`config.mk`:
```
export PLATFORM = ihp-sg13g2
export DESIGN_NAME = elevator_ctrl
export DESIGN_NICKNAME = d
export VERILOG_FILES = /design/src/rtl/elevator_pkg.sv /design/src/rtl/elevator_ctrl_tick_timer.sv /design/src/rtl/elevator_ctrl.sv
export SDC_FILE = /design/constraint.sdc
export NUM_CORES = 1
export LEC_CHECK = 0
export BUFFER_PORTS_ARGS = -buffer_cell sg13g2_buf_2
export CAP_MARGIN = 20
export CORE_UTILIZATION = 40
export DETAILED_ROUTE_END_ITERATION = 6
export RECOVER_POWER = 50
export SKIP_LAST_GASP = 1
export SYNTH_ARGS = -nofsm -noshare
export SYNTH_HDL_FRONTEND = slang
export SYNTH_SLANG_ARGS = --single-unit
```
`constraint.sdc`:
```
create_clock -name clk -period 2.2 [get_ports clk]
set_input_delay 0.22 -clock clk [delete_from_list [all_inputs] [get_ports clk]]
set_output_delay 0.22 -clock clk [all_outputs]
set_load 0.01 [all_outputs]
```
`src/rtl/elevator_pkg.sv`:
```
// ============================================================================
// Module      : elevator_pkg
// Description : Shared state encoding, timer width and default timings for
//               the elevator controller.
// Revision    : 1.0
// ============================================================================
`default_nettype none

package elevator_pkg;

    localparam int          TIMER_W          = 16;
    localparam logic [15:0] DEF_TRAVEL_TICKS = 16'd50;
    localparam logic [15:0] DEF_DOOR_TICKS   = 16'd100;

    localparam logic [1:0] ST_IDLE = 2'd0;
    localparam logic [1:0] ST_MOVE = 2'd1;
    localparam logic [1:0] ST_DOOR = 2'd2;
    localparam logic [1:0] ST_HALT = 2'd3;

    typedef enum logic [1:0] {
        S_IDLE = ST_IDLE,
        S_MOVE = ST_MOVE,
        S_DOOR = ST_DOOR,
        S_HALT = ST_HALT
    } state_t;

endpackage

`default_nettype wire

```
`src/rtl/elevator_ctrl_tick_timer.sv`:
```
// ============================================================================
// Module      : tick_timer
// Description : Clearable, tick-enabled up counter; clear has priority.
// Revision    : 1.0
// ============================================================================
`default_nettype none

module tick_timer
    import elevator_pkg::*;
(
    input  logic               clk,
    input  logic               rst,
    input  logic               clr,
    input  logic               en,
    output logic [TIMER_W-1:0] count
);

    always_ff @(posedge clk or posedge rst) begin
        if (rst) begin
            count <= '0;
        end else if (clr) begin
            count <= '0;
        end else if (en) begin
            count <= count + TIMER_W'(1);
        end
    end

endmodule

`default_nettype wire

```
`src/rtl/elevator_ctrl.sv`:
```
// ============================================================================
// Module      : elevator_ctrl
// Description : SCAN-scheduled single-car elevator controller. Optional
//               emergency stop (HALT state, estop port) under ELEV_ESTOP_EN.
// Revision    : 1.0
// ============================================================================
`default_nettype none

module elevator_ctrl
    import elevator_pkg::*;
#(
    parameter int          FLOORS       = 4,
    parameter logic [15:0] TRAVEL_TICKS = DEF_TRAVEL_TICKS,
    parameter logic [15:0] DOOR_TICKS   = DEF_DOOR_TICKS
) (
    input  logic                      clk,
    input  logic                      rst,
    input  logic                      tick,
`ifdef ELEV_ESTOP_EN
    input  logic                      estop,
`endif
    input  logic [FLOORS-1:0]         req,
    output logic [$clog2(FLOORS)-1:0] floor,
    output logic                      dir_up,
    output logic                      moving,
    output logic                      door_open,
    output logic [FLOORS-1:0]         pending
);

    localparam int                FW        = $clog2(FLOORS);
    localparam logic [FLOORS-1:0] FLOOR_LSB = {{(FLOORS-1){1'b0}}, 1'b1};
    localparam logic [FW-1:0]     TOP       = FW'(FLOORS-1);

    state_t               r_state;
    state_t               w_state_nxt;
    logic [FW-1:0]        w_floor_nxt;
    logic [FW-1:0]        w_nf;
    logic                 w_dir_nxt;
    logic [FLOORS-1:0]    w_pend_nxt;
    logic [FLOORS-1:0]    w_pend_set;
    logic [FLOORS-1:0]    w_at;
    logic [FLOORS-1:0]    w_below;
    logic [FLOORS-1:0]    w_above;
    logic [FLOORS-1:0]    w_at_nf;
    logic [FLOORS-1:0]    w_below_nf;
    logic [FLOORS-1:0]    w_above_nf;
    logic                 w_up_call;
    logic                 w_dn_call;
    logic                 w_travel_done;
    logic                 w_door_done;
    logic                 w_hold;
    logic                 w_step_clr;
    logic                 w_tmr_clr;
    logic                 w_tmr_en;
    logic                 w_estop;
    logic [TIMER_W-1:0]   w_count;

`ifdef ELEV_ESTOP_EN
    assign w_estop = estop;
`else
    assign w_estop = 1'b0;
`endif

    assign w_pend_set = pending | req;
    assign w_at       = FLOOR_LSB << floor;
    assign w_below    = w_at - FLOOR_LSB;
    assign w_above    = ~(w_below | w_at);
    assign w_nf       = dir_up ? floor + FW'(1) : floor - FW'(1);
    assign w_at_nf    = FLOOR_LSB << w_nf;
    assign w_below_nf = w_at_nf - FLOOR_LSB;
    assign w_above_nf = ~(w_below_nf | w_at_nf);
    assign w_up_call  = |(pending & w_above);
    assign w_dn_call  = |(pending & w_below);

    assign w_travel_done = tick && (w_count == TRAVEL_TICKS - 16'd1);
    assign w_door_done   = tick && (w_count == DOOR_TICKS - 16'd1);
    assign w_hold        = (r_state == S_DOOR) && |(req & w_at);

    always_comb begin
        w_state_nxt = r_state;
        w_floor_nxt = floor;
        w_dir_nxt   = dir_up;
        w_pend_nxt  = w_pend_set;
        w_step_clr  = 1'b0;
        case (r_state)
            S_IDLE: begin
                if (|(pending & w_at)) begin
                    w_state_nxt = S_DOOR;
                    w_pend_nxt  = w_pend_set & ~w_at;
                    if (floor == '0) begin
                        w_dir_nxt = 1'b1;
                    end else if (floor == TOP) begin
                        w_dir_nxt = 1'b0;
                    end
                end else if (w_up_call && (dir_up || !w_dn_call)) begin
                    w_state_nxt = S_MOVE;
                    w_dir_nxt   = 1'b1;
                end else if (w_dn_call) begin
                    w_state_nxt = S_MOVE;
                    w_dir_nxt   = 1'b0;
                end
            end
            S_MOVE: begin
                if (w_travel_done) begin
                    w_floor_nxt = w_nf;
                    w_step_clr  = 1'b1;
                    if (|(w_pend_set & w_at_nf)) begin
                        w_state_nxt = S_DOOR;
                        w_pend_nxt  = w_pend_set & ~w_at_nf;
                    end else if (!(dir_up ? |(w_pend_set & w_above_nf)
                                          : |(w_pend_set & w_below_nf))) begin
                        w_state_nxt = S_IDLE;
                    end
                end
            end
            S_DOOR: begin
                // A call at the open floor holds the door instead of re-latching.
                if (w_hold) begin
                    w_step_clr = 1'b1;
                    w_pend_nxt = pending | (req & ~w_at);
                end else if (w_door_done) begin
                    w_state_nxt = S_IDLE;
                end
            end
`ifdef ELEV_ESTOP_EN
            S_HALT: begin
                if (!w_estop) begin
                    w_state_nxt = S_IDLE;
                end
            end
`endif
            default: begin
                w_state_nxt = S_IDLE;
            end
        endcase
        if (w_estop) begin
            w_state_nxt = S_HALT;
            w_floor_nxt = floor;
            w_dir_nxt   = dir_up;
            w_pend_nxt  = w_pend_set;
            w_step_clr  = 1'b0;
        end
    end

    // HALT entry keeps the count frozen; leaving HALT clears it like any entry.
    assign w_tmr_clr = w_step_clr ||
                       ((w_state_nxt != r_state) && (w_state_nxt != S_HALT));
    assign w_tmr_en  = tick && ((r_state == S_MOVE) || (r_state == S_DOOR));

    tick_timer u_timer (
        .clk   (clk),
        .rst   (rst),
        .clr   (w_tmr_clr),
        .en    (w_tmr_en),
        .count (w_count)
    );

    always_ff @(posedge clk or posedge rst) begin
        if (rst) begin
            r_state   <= S_IDLE;
            floor     <= '0;
            dir_up    <= 1'b1;
            pending   <= '0;
            moving    <= 1'b0;
            door_open <= 1'b0;
        end else begin
            r_state   <= w_state_nxt;
            floor     <= w_floor_nxt;
            dir_up    <= w_dir_nxt;
            pending   <= w_pend_nxt;
            moving    <= (w_state_nxt == S_MOVE);
            door_open <= (w_state_nxt == S_DOOR);
        end
    end

endmodule

`default_nettype wire

```
==> run_results.csv, run 1 <==
group,metric,value,unit
cells_and_area,drive_gt1_frac,0.113,
die,initial_core_util,0.408,
power_and_ir_drop,leakage,309,nW
timing,finalSetupViolations,0,
synth,synth_comb_area_leader,"simple AND/OR/NAND/NOR gates",
clock_network,cts_tree,"built",
clock_network,clock_latency,200,ps
outcome,status,"completed",
run,drv_cap,0,
timing,worst_slack,514,ps
clock_network,cts.path.max_buffers,2,
clock_network,path_clk_slew,50,ps
synth,ys.flop_type,"dfrbpq_1",
synth,synthMuxAreaShare,0.0444,
timing,relSlewSlack,0.877,
global_route,grt_usage,0.0550,
die,core,8320,um2
critical_path,critPathMaxFanout,8,
die,ioPinCount,16,
synth,synth_compound_area_frac,0.136,
die,die_area,16200,um2
synth,yosysWarningCount,1,
critical_path,cp.required,2280,ps
global_route,grt_max_degree,9,
critical_path,startpoint_type,"flip-flop",
placement,dp_cells,240,
critical_path,cpPeakStageDelay,350,ps
cells_and_area,syn_to_final_growth,4.22,%
cells_and_area,nets,254,
timing,hold_violations,0,
worst_hold_path,hold_class,"input port to flip-flop",
cells_and_area,layout.cells.non_filler,248,
global_route,antenna_found_initial,0,
timing,min_period,1690,ps
route,dr_total_vias,1695,
global_route,grt_pass1_vias,1699,
clock_network,post_cts_resized,0,
critical_path,crit_chain,"inv_1, nor4_1, nand3_1, a22oi_1, buf_1, a21oi_1",
synth,avgSynthCellArea,15.4,um2
critical_path,cp.arrival,1760,ps
synth,synth_xor_area_frac,0.0898,
timing,drv_slew,0,
clock_network,hold_buffers,0,
timing,drv_fanout,0,
die,taps,0,
cells_and_area,post-route-util,0.425,
synth,syn_area,3390,um2
critical_path,cp-end-kind,"flip-flop",
global_route,gr-total-overflow,0,
synth,ys_types,32,
route,dr.pass1.iters,4,
route,wire_per_inst,24.6,um
cells_and_area,diodes,0,
die,die_y,127,um
timing,worstMarginPinSlew,308,ps
route,drt_iter0_markers,82,
placement,portBuffers,15,
timing,period_share,0.766,
timing,holdWs,266,ps
critical_path,crit_type,"flip-flop to flip-flop",
route,final_antenna_net_count,0,
power_and_ir_drop,pwr_density_cell,307,nW/um2
placement,post-place-ws,536,ps
placement,gp_congestion,0.448,
timing,rsz0062_at_grt,"no",
clock_network,clkSinkCount,25,
synth,ys_seq_area_frac,0.361,
timing,setup_tns,0,ps
placement,dp_hpwl,4620,um
synth,synth-simple-area-share,0.284,
clock_network,root_buffer,"buf_4",
synth,ys_ff_latch,25,
timing,fmax,0.593,GHz
timing,finalClockSkew,7.74,ps
clock_network,cts_buffers,5,
synth,mappedNetlistNets,228,
die,placementRows,24,
critical_path,cpMaxStageDelayCell,"nand3_1",
route,drt-total-wl,6100,um
route,drc,0,
die,die_w,127,um
global_route,grt_pass1_wl,9960,um
power_and_ir_drop,ir_worst_vdd,3.97,mV
clock_network,cts_setup_buffers,0,
route,via_per_inst,6.83,
clock_network,cts_htree_levels,2,
synth,syn_inst,221,
-- final timing paths --
| path | from | slack, ps | cells after the start | end |
|---|---|---|---|---|
| worst min register to register | u_timer.count[15]$_DFFE_PP0P_ | 360 | 2 | u_timer.count[15]$_DFFE_PP0P_ |
| min in group asynchronous | rst | 310 | 2 | u_timer.count[10]$_DFFE_PP0P_ |
| worst max register to register | u_timer.count[4]$_DFFE_PP0P_ | 510 | 6 | u_timer.count[11]$_DFFE_PP0P_ |
| max in group asynchronous | rst | 1350 | 4 | door_open$_DFF_PP0_ |
| worst max-delay path | u_timer.count[4]$_DFFE_PP0P_ | 510 | 6 | u_timer.count[11]$_DFFE_PP0P_ |
| worst min-delay path | req[2] | 270 | 3 | pending[2]$_DFF_PP0_ |
-- layout make-up --
class | instances | area [um2]
sequential | 25 | 1220
multi-input combinational | 168 | 1880
timing repair buffer | 35 | 276
clock inverter | 3 | 16.3
inverter | 12 | 65.3
clock buffer | 5 | 72.6
fill | 528 | 4780
-- metrics by stage --
stage,instance area (um2),power (mW)
detailed placement,3460,0.899
floorplan,3390,0.850
finish,3540,1.09
CTS,3550,1.09
global route,3540,1.14
global placement,3460,0.901
-- worst max-delay path: cells and delay by family, from the launching register on --
family                 cells  cell delay, ps
AO/OA/AOI/OAI              2             360
buffers and inverters      2             300
flip-flops                 1             260
AND/OR/NAND/NOR            2             640
-- registers in the layout, indices dropped and copies added, names as in the netlist --
name	cells
pending	4
floor	2
dir_up	1
door_open	1
r_state	1
u_timer.count	16
-- where the power goes --
part           internal, mW  switching, mW
Sequential            0.643         0.0250
Combinational        0.0835          0.143
Clock                0.0882          0.103
-- layout by cell type (no fill, tap or decap), types with 5 or more instances in the layout --
cell type | synthesis | routed
nand2_1 | 14 | 14
xor2_1 | 11 | 11
buf_4 | 3 | 5
a21oi_2 | 10 | 10
nand2b_1 | 7 | 7
buf_2 | 7 | 12
o21ai_1 | 14 | 14
inv_1 | 12 | 15
xnor2_1 | 10 | 10
or2_1 | 5 | 5
dfrbpq_1 | 25 | 25
nor3_1 | 9 | 9
a21oi_1 | 10 | 10
nor2_1 | 16 | 16
or3_1 | 6 | 6
nand4_1 | 10 | 10
nor4_1 | 10 | 10
buf_1 | 3 | 23
nand3_1 | 8 | 8
-- metal layers --
metal,up-vias,wire length [um],track usage
Metal4,2,160,0.00178
Metal3,41,2680,0.0859
Metal1,861,-,-
Metal5,-,5,0
Metal2,791,3250,0.139
-- cells in the mapped netlist (2+ instances only) --
cell,count,area share
nand3_1,8,0.021
nand4_1,10,0.032
a221oi_1,3,0.013
a21oi_2,10,0.043
nor2_1,16,0.034
mux2_1,2,0.011
mux4_1,3,0.034
nor2b_1,2,0.0053
xnor2_1,10,0.043
and2_1,4,0.011
a21oi_1,10,0.027
buf_4,3,0.013
o21ai_1,14,0.037
nand2b_1,7,0.019
buf_1,3,0.0064
or2_1,5,0.013
nand2_1,14,0.030
and4_1,4,0.017
or3_1,6,0.022
buf_8,2,0.014
xor2_1,11,0.047
dfrbpq_1,25,0.36
buf_2,7,0.019
nor3_1,9,0.024
or4_1,3,0.013
a22oi_1,4,0.013
inv_1,12,0.019
nor4_1,10,0.032
-- logic make-up (layout without fill, tap and decap cells) --
family,Yosys count,in the layout
simple gates,100,100
xor+xnor,21,21
flops,25,25
compound gates,42,42
buf+inv,28,55
mux,5,5
(Power assumes the default switching activity.)
==> run 2, diff against run 1 <==
- ABC_AREA: not set -> 1
- clock period: 2.2 -> 1.45 ns (I/O delays scaled with it)
==> run_results.csv, run 2 <==
group,metric,value,unit
timing,finalClockSkew,4.84,ps
power_and_ir_drop,pwr_density_cell,486,nW/um2
run,drv_cap,0,
route,dr.pass1.iters,4,
route,via_per_inst,5.56,
critical_path,cp.required,1530,ps
die,placementRows,22,
critical_path,crit_start,"door_open$_DFF_PP0_",
cells_and_area,fin_area,3480,um2
synth,ys_seq_area_frac,0.401,
placement,dp_cells,259,
cells_and_area,final_common_cell,"nor2_1",
route,dr_total_vias,1562,
power_and_ir_drop,power.total,1.69,mW
timing,drv_slew,0,
synth,mappedNetlistNets,239,
global_route,busiest_layer,"Metal2",
global_route,grt_usage,0.0523,
timing,relSlewSlack,0.903,
synth,yosys-top-cells-area,"dfrbpq_1, nor2_1, nand2_1, a21oi_1, inv_1",
placement,gp_congestion,0.442,
timing,hold_violations,0,
placement,dp_hpwl,4290,um
clock_network,cts_buffers,5,
cells_and_area,fillers,469,
die,taps,0,
synth,syn_inst,232,
timing,finalSetupViolations,0,
critical_path,crit_type,"flip-flop to flip-flop",
power_and_ir_drop,ir_worst_vdd,7.89,mV
die,die_area,15000,um2
die,core,7220,um2
cells_and_area,syn_to_final_growth,14.1,%
synth,yosysMostFrequentCell,"nor2_1",
cells_and_area,diodes,0,
global_route,gr-total-overflow,0,
cells_and_area,final_cell_mix,"nor2_1, inv_1, nand2_1, buf_1, dfrbpq_1",
synth,avgSynthCellArea,13.2,um2
critical_path,cp.arrival,1410,ps
critical_path,startpoint_type,"flip-flop",
route,drt-total-wl,5550,um
global_route,grt_util_metal4,0,
cells_and_area,largestRegisters,"u_timer.count: 16 flops, pending: 4 flops, floor: 2 flops",
route,final_antenna_net_count,0,
synth,ys_ff_latch,25,
route,wire_per_inst,19.7,um
global_route,grt_max_degree,9,
clock_network,cts.path.max_buffers,2,
die,ioPinCount,16,
synth,synth_top_area_frac,0.401,
clock_network,hold_buffers,0,
timing,holdWs,192,ps
synth,ys_types,24,
timing,worstMarginPinSlew,244,ps
critical_path,crit_path_end,"u_timer.count[10]$_DFFE_PP0P_",
die,initial_core_util,0.423,
timing,fmax,0.752,GHz
cells_and_area,regMostFlops,"u_timer.count",
placement,place_area,3280,um2
critical_path,critPathMaxFanout,4,
global_route,antenna_found_initial,0,
timing,setup_tns,0,ps
critical_path,ff2ff_setup_slack,120,ps
cells_and_area,drive_gt1_frac,0.199,
cells_and_area,layout.cells.non_filler,281,
die,die_y,122,um
timing,min_period,1330,ps
worst_hold_path,hold_class,"input port to flip-flop",
synth,ys.flop_type,"dfrbpq_1",
timing,drv_fanout,0,
placement,post-place-ws,63.1,ps
critical_path,rr_endpoint,"u_timer.count[10]$_DFFE_PP0P_",
global_route,grt_util_metal3,0.0849,
clock_network,root_buffer,"buf_4",
clock_network,cts_tree,"built",
power_and_ir_drop,leakage,241,nW
synth,synth_commonest_cells,"nor2_1, nand2_1, inv_1",
placement,portBuffers,15,
timing,period_share,0.917,
global_route,grt_pass1_wl,8780,um
global_route,grt_pass1_vias,1541,
die,die_w,122,um
critical_path,worstRegToRegCells,8,
cells_and_area,post-route-util,0.482,
cells_and_area,nets,287,
synth,yosysWarningCount,1,
clock_network,cts_htree_levels,2,
timing,worst_slack,121,ps
outcome,status,"completed",
cells_and_area,largest_reg_flops,16,
synth,synth_top_area_cell,"dfrbpq_1",
clock_network,clkSinkCount,25,
clock_network,clock_latency,200,ps
critical_path,cp-end-kind,"flip-flop",
route,drt_iter0_markers,84,
synth,syn_area,3050,um2
critical_path,r2r-start,"door_open$_DFF_PP0_",
global_route,metal2_usage,0.130,
clock_network,path_clk_slew,50,ps
route,drc,0,
==> run 2: changes by cell type in the layout (fill, tap and decap cells not counted), sizes merged, moves of 5 or more <==
cell    before  now
nor2        16   43
or2          5    0
xor2        11    2
nor2b        2   25
nand2       14   38
nand2b       7    2
or3          6    0
buf         40   49
nand4       10    2
inv         15   34
nor4        11    0
==> run 2: where the power goes <==
| group | switching, mW | total, mW | internal [mW] |
|---|---|---|---|
| Sequential | 0.0427 | 1.04 | 0.993 |
| Clock | 0.156 | 0.290 | 0.134 |
| Combinational | 0.211 | 0.368 | 0.156 |
| Total | 0.410 | 1.69 | 1.28 |
==> run 2: cell type report <==
type                    instances  area (um2)  area share
repair buffers                 44         386       0.111
multi-input cells             173        1610       0.461
clock buffers                   5        72.6      0.0208
flip-flops and latches         25        1230       0.353
inverters                      31         172      0.0495
clock inverters                 3        16.3     0.00469
==> run 2: how the worst min path moves through the flow <==
stage	slack, ps	startpoint	endpoint	depth (start not counted)
detailed placement	350	u_timer.count[13]$_DFFE_PP0P_	u_timer.count[13]$_DFFE_PP0P_	2
global route	190	req[3]	pending[3]$_DFF_PP0_	3
CTS	180	req[3]	pending[3]$_DFF_PP0_	3
floorplan	280	req[2]	pending[2]$_DFF_PP0_	2
global placement	350	u_timer.count[15]$_DFFE_PP0P_	u_timer.count[15]$_DFFE_PP0P_	2
finish	190	req[3]	pending[3]$_DFF_PP0_	3
==> run 2: timing repair <==
item / in CTS / in global routing
resized for setup: 0 / 6
endpoints found under the setup margin: 0 / 16
setup buffers: 0 / 14
==> run 2: worst max-delay path, cell delays in order, from the launching register on <==
cell	delay [ps]
dfrbpq_2	210
inv_1	80
nor2_2	100
o21ai_1	140
nor2_2	120
nand3_1	180
nor2_1	140
xnor2_1	130
nor2b_2	120
==> run 2: logic make-up after synthesis <==
group	Yosys count	synth area share
buf+inv	34	0.0767
compound gates	33	0.101
simple gates	130	0.374
flops	25	0.401
xor+xnor	10	0.0475
==> run 2: layer usage <==
metal / vias up / routed length (um)
Metal5: - / 18
Metal4: 3 / 242
Metal3: 36 / 2440
Metal2: 677 / 2850
Metal1: 846 / -
==> run 3, diff against run 2 <==
==> constraint.sdc (replaced) <==
create_clock -name clk -period 1.45 [get_ports clk]
set_input_delay 0.29 -clock clk [delete_from_list [all_inputs] [get_ports clk]]
set_output_delay 0.29 -clock clk [all_outputs]
set_load 0.01 [all_outputs]
==> run_results.csv, run 3 (synthesized netlist as in run 2, its figures left out) <==
group,metric,value,unit
die,taps,0,
die,initial_core_util,0.423,
critical_path,critical-path-top-delay-family,"simple AND/OR/NAND/NOR gates",
global_route,grt_pass1_wl,8780,um
cells_and_area,largest_reg_flops,16,
power_and_ir_drop,power_frac_comb,0.209,
critical_path,ff2ff_setup_slack,130,ps
power_and_ir_drop,pwr_density_cell,490,nW/um2
timing,drv_fanout,0,
placement,gp_congestion,0.442,
timing,fmax,0.757,GHz
worst_hold_path,hold_class,"flip-flop to flip-flop",
timing,rsz0062_at_grt,"no",
global_route,antenna_found_initial,0,
global_route,grt_usage,0.0522,
die,ioPinCount,16,
cells_and_area,drive_gt1_frac,0.179,
cells_and_area,final_cell_mix,"nor2_1, inv_1, nand2_1, dfrbpq_1, buf_1",
critical_path,worstPathBufferInverterCount,1,
critical_path,crit_chain,"inv_1, nor2_2, o21ai_1, nor2_2, nand3_1, nor2_1, xor2_1, nor2b_1",
cells_and_area,multi_input_area,1600,um2
route,drt-metal2-wl,2780,um
critical_path,cp-end-kind,"flip-flop",
clock_network,clkSinkCount,25,
placement,place_area,3300,um2
die,placementRows,22,
outcome,status,"completed",
critical_path,crit_top_cell,"nor2_2",
critical_path,crit_type,"flip-flop to flip-flop",
global_route,grt_max_degree,9,
global_route,gr-total-overflow,0,
clock_network,path_clk_slew,50,ps
timing,period_share,0.912,
power_and_ir_drop,leakage,248,nW
clock_network,root_buffer,"buf_4",
placement,portBuffers,15,
power_and_ir_drop,ir_worst_vdd,6.79,mV
timing,worstMarginPinSlew,253,ps
route,drt-total-wl,5240,um
timing,min_period,1320,ps
route,final_antenna_net_count,0,
critical_path,cp.arrival,1400,ps
route,wl_metal4,122,um
cells_and_area,syn_to_final_growth,11.6,%
placement,dp_hpwl,4250,um
clock_network,cts_buffers,5,
route,drc,0,
critical_path,startpoint_type,"flip-flop",
die,die_area,15000,um2
cells_and_area,diodes,0,
clock_network,cts_htree_levels,2,
timing,drv_slew,0,
die,core,7220,um2
power_and_ir_drop,swShare,0.237,
cells_and_area,fin_area,3410,um2
timing,setup_tns,0,ps
cells_and_area,regArea,1230,um2
clock_network,cts.path.max_buffers,2,
route,wire_per_inst,19.2,um
cells_and_area,post-route-util,0.472,
cells_and_area,largestRegisters,"u_timer.count: 16 flops, pending: 4 flops, floor: 2 flops",
route,via_per_inst,5.62,
timing,finalSetupViolations,0,
timing,relSlewSlack,0.899,
critical_path,cp.required,1530,ps
clock_network,clock_latency,200,ps
timing,finalClockSkew,4.61,ps
cells_and_area,nets,279,
route,dr_total_vias,1533,
cells_and_area,fillers,466,
cells_and_area,regMostFlops,"u_timer.count",
critical_path,cpPeakStageDelay,250,ps
critical_path,critPathMaxFanout,5,
power_and_ir_drop,clkPwrFrac,0.171,
global_route,grt_pass1_vias,1557,
route,drt_iter0_markers,64,
die,die_y,122,um
critical_path,cpMaxStageDelayCell,"dfrbpq_1",
power_and_ir_drop,p_int,1.27,mW
route,dr.pass1.iters,4,
power_and_ir_drop,p_seq_frac,0.620,
power_and_ir_drop,p_switching,0.395,mW
cells_and_area,final_common_cell,"nor2_1",
run,drv_cap,0,
clock_network,cts_tree,"built",
route,dr_wl_metal3,2340,um
timing,hold_violations,0,
die,die_w,122,um
## run 3: metal layers
metal,part of all wire,GRT usage,vias up
Metal1,-,-,831
Metal2,0.53,0.130,680
Metal3,0.45,0.0842,22
Metal4,0.023,0,0
Metal5,0,0,-
## run 3: power groups by stage
stage               clock [mW]  sequential [mW]  combinational [mW]
floorplan                    0             1.04               0.227
global placement             0             1.05               0.354
CTS                      0.297             1.03               0.353
global route             0.323             1.04               0.392
finish                   0.286             1.03               0.349
detailed placement           0             1.05               0.352
## run 3: final cells by class
class	instances	area share
multi-input combinational	173	0.469
clock inverter	3	0.00479
inverter	31	0.0506
sequential	25	0.360
clock buffer	5	0.0213
timing repair buffer	36	0.0942
## run 3: final timing paths
check                                startpoint                            end  cells after the start
setup reg to reg           r_state[0]$_DFF_PP0_  u_timer.count[13]$_DFFE_PP0P_                      8
min in group asynchronous                   rst  u_timer.count[13]$_DFFE_PP0P_                      2
setup / recovery           r_state[0]$_DFF_PP0_  u_timer.count[13]$_DFFE_PP0P_                      8
hold reg to reg            floor[1]$_DFFE_PP0P_           floor[1]$_DFFE_PP0P_                      2
max in group asynchronous                   rst   u_timer.count[0]$_DFFE_PP0P_                      3
hold / removal             floor[1]$_DFFE_PP0P_           floor[1]$_DFFE_PP0P_                      2
## run 3: repair_timing
item                       CTS  global route
hold buffers                 0             0
setup endpoints to repair    0            14
setup buffers                0             3
resized for setup            0             3
## run 3: worst reg2reg max path: cells and delay by family (launching register included)
family	cells	stage delay, ps
simple gates	5	590
flops	1	250
compound gates	1	160
xor+xnor	1	120
buf+inv	1	80
## run 3: metrics by stage
step                      instances  worst slack [ps]  total power, mW  hold WS (ps)
final                           273               128             1.67           343
after global placement          262              78.5             1.40           340
after floorplan                 232               227             1.27           327
after CTS                       270              49.0             1.68           332
after global routing            273              8.88             1.76           355
after detailed placement        262              66.8             1.40           340
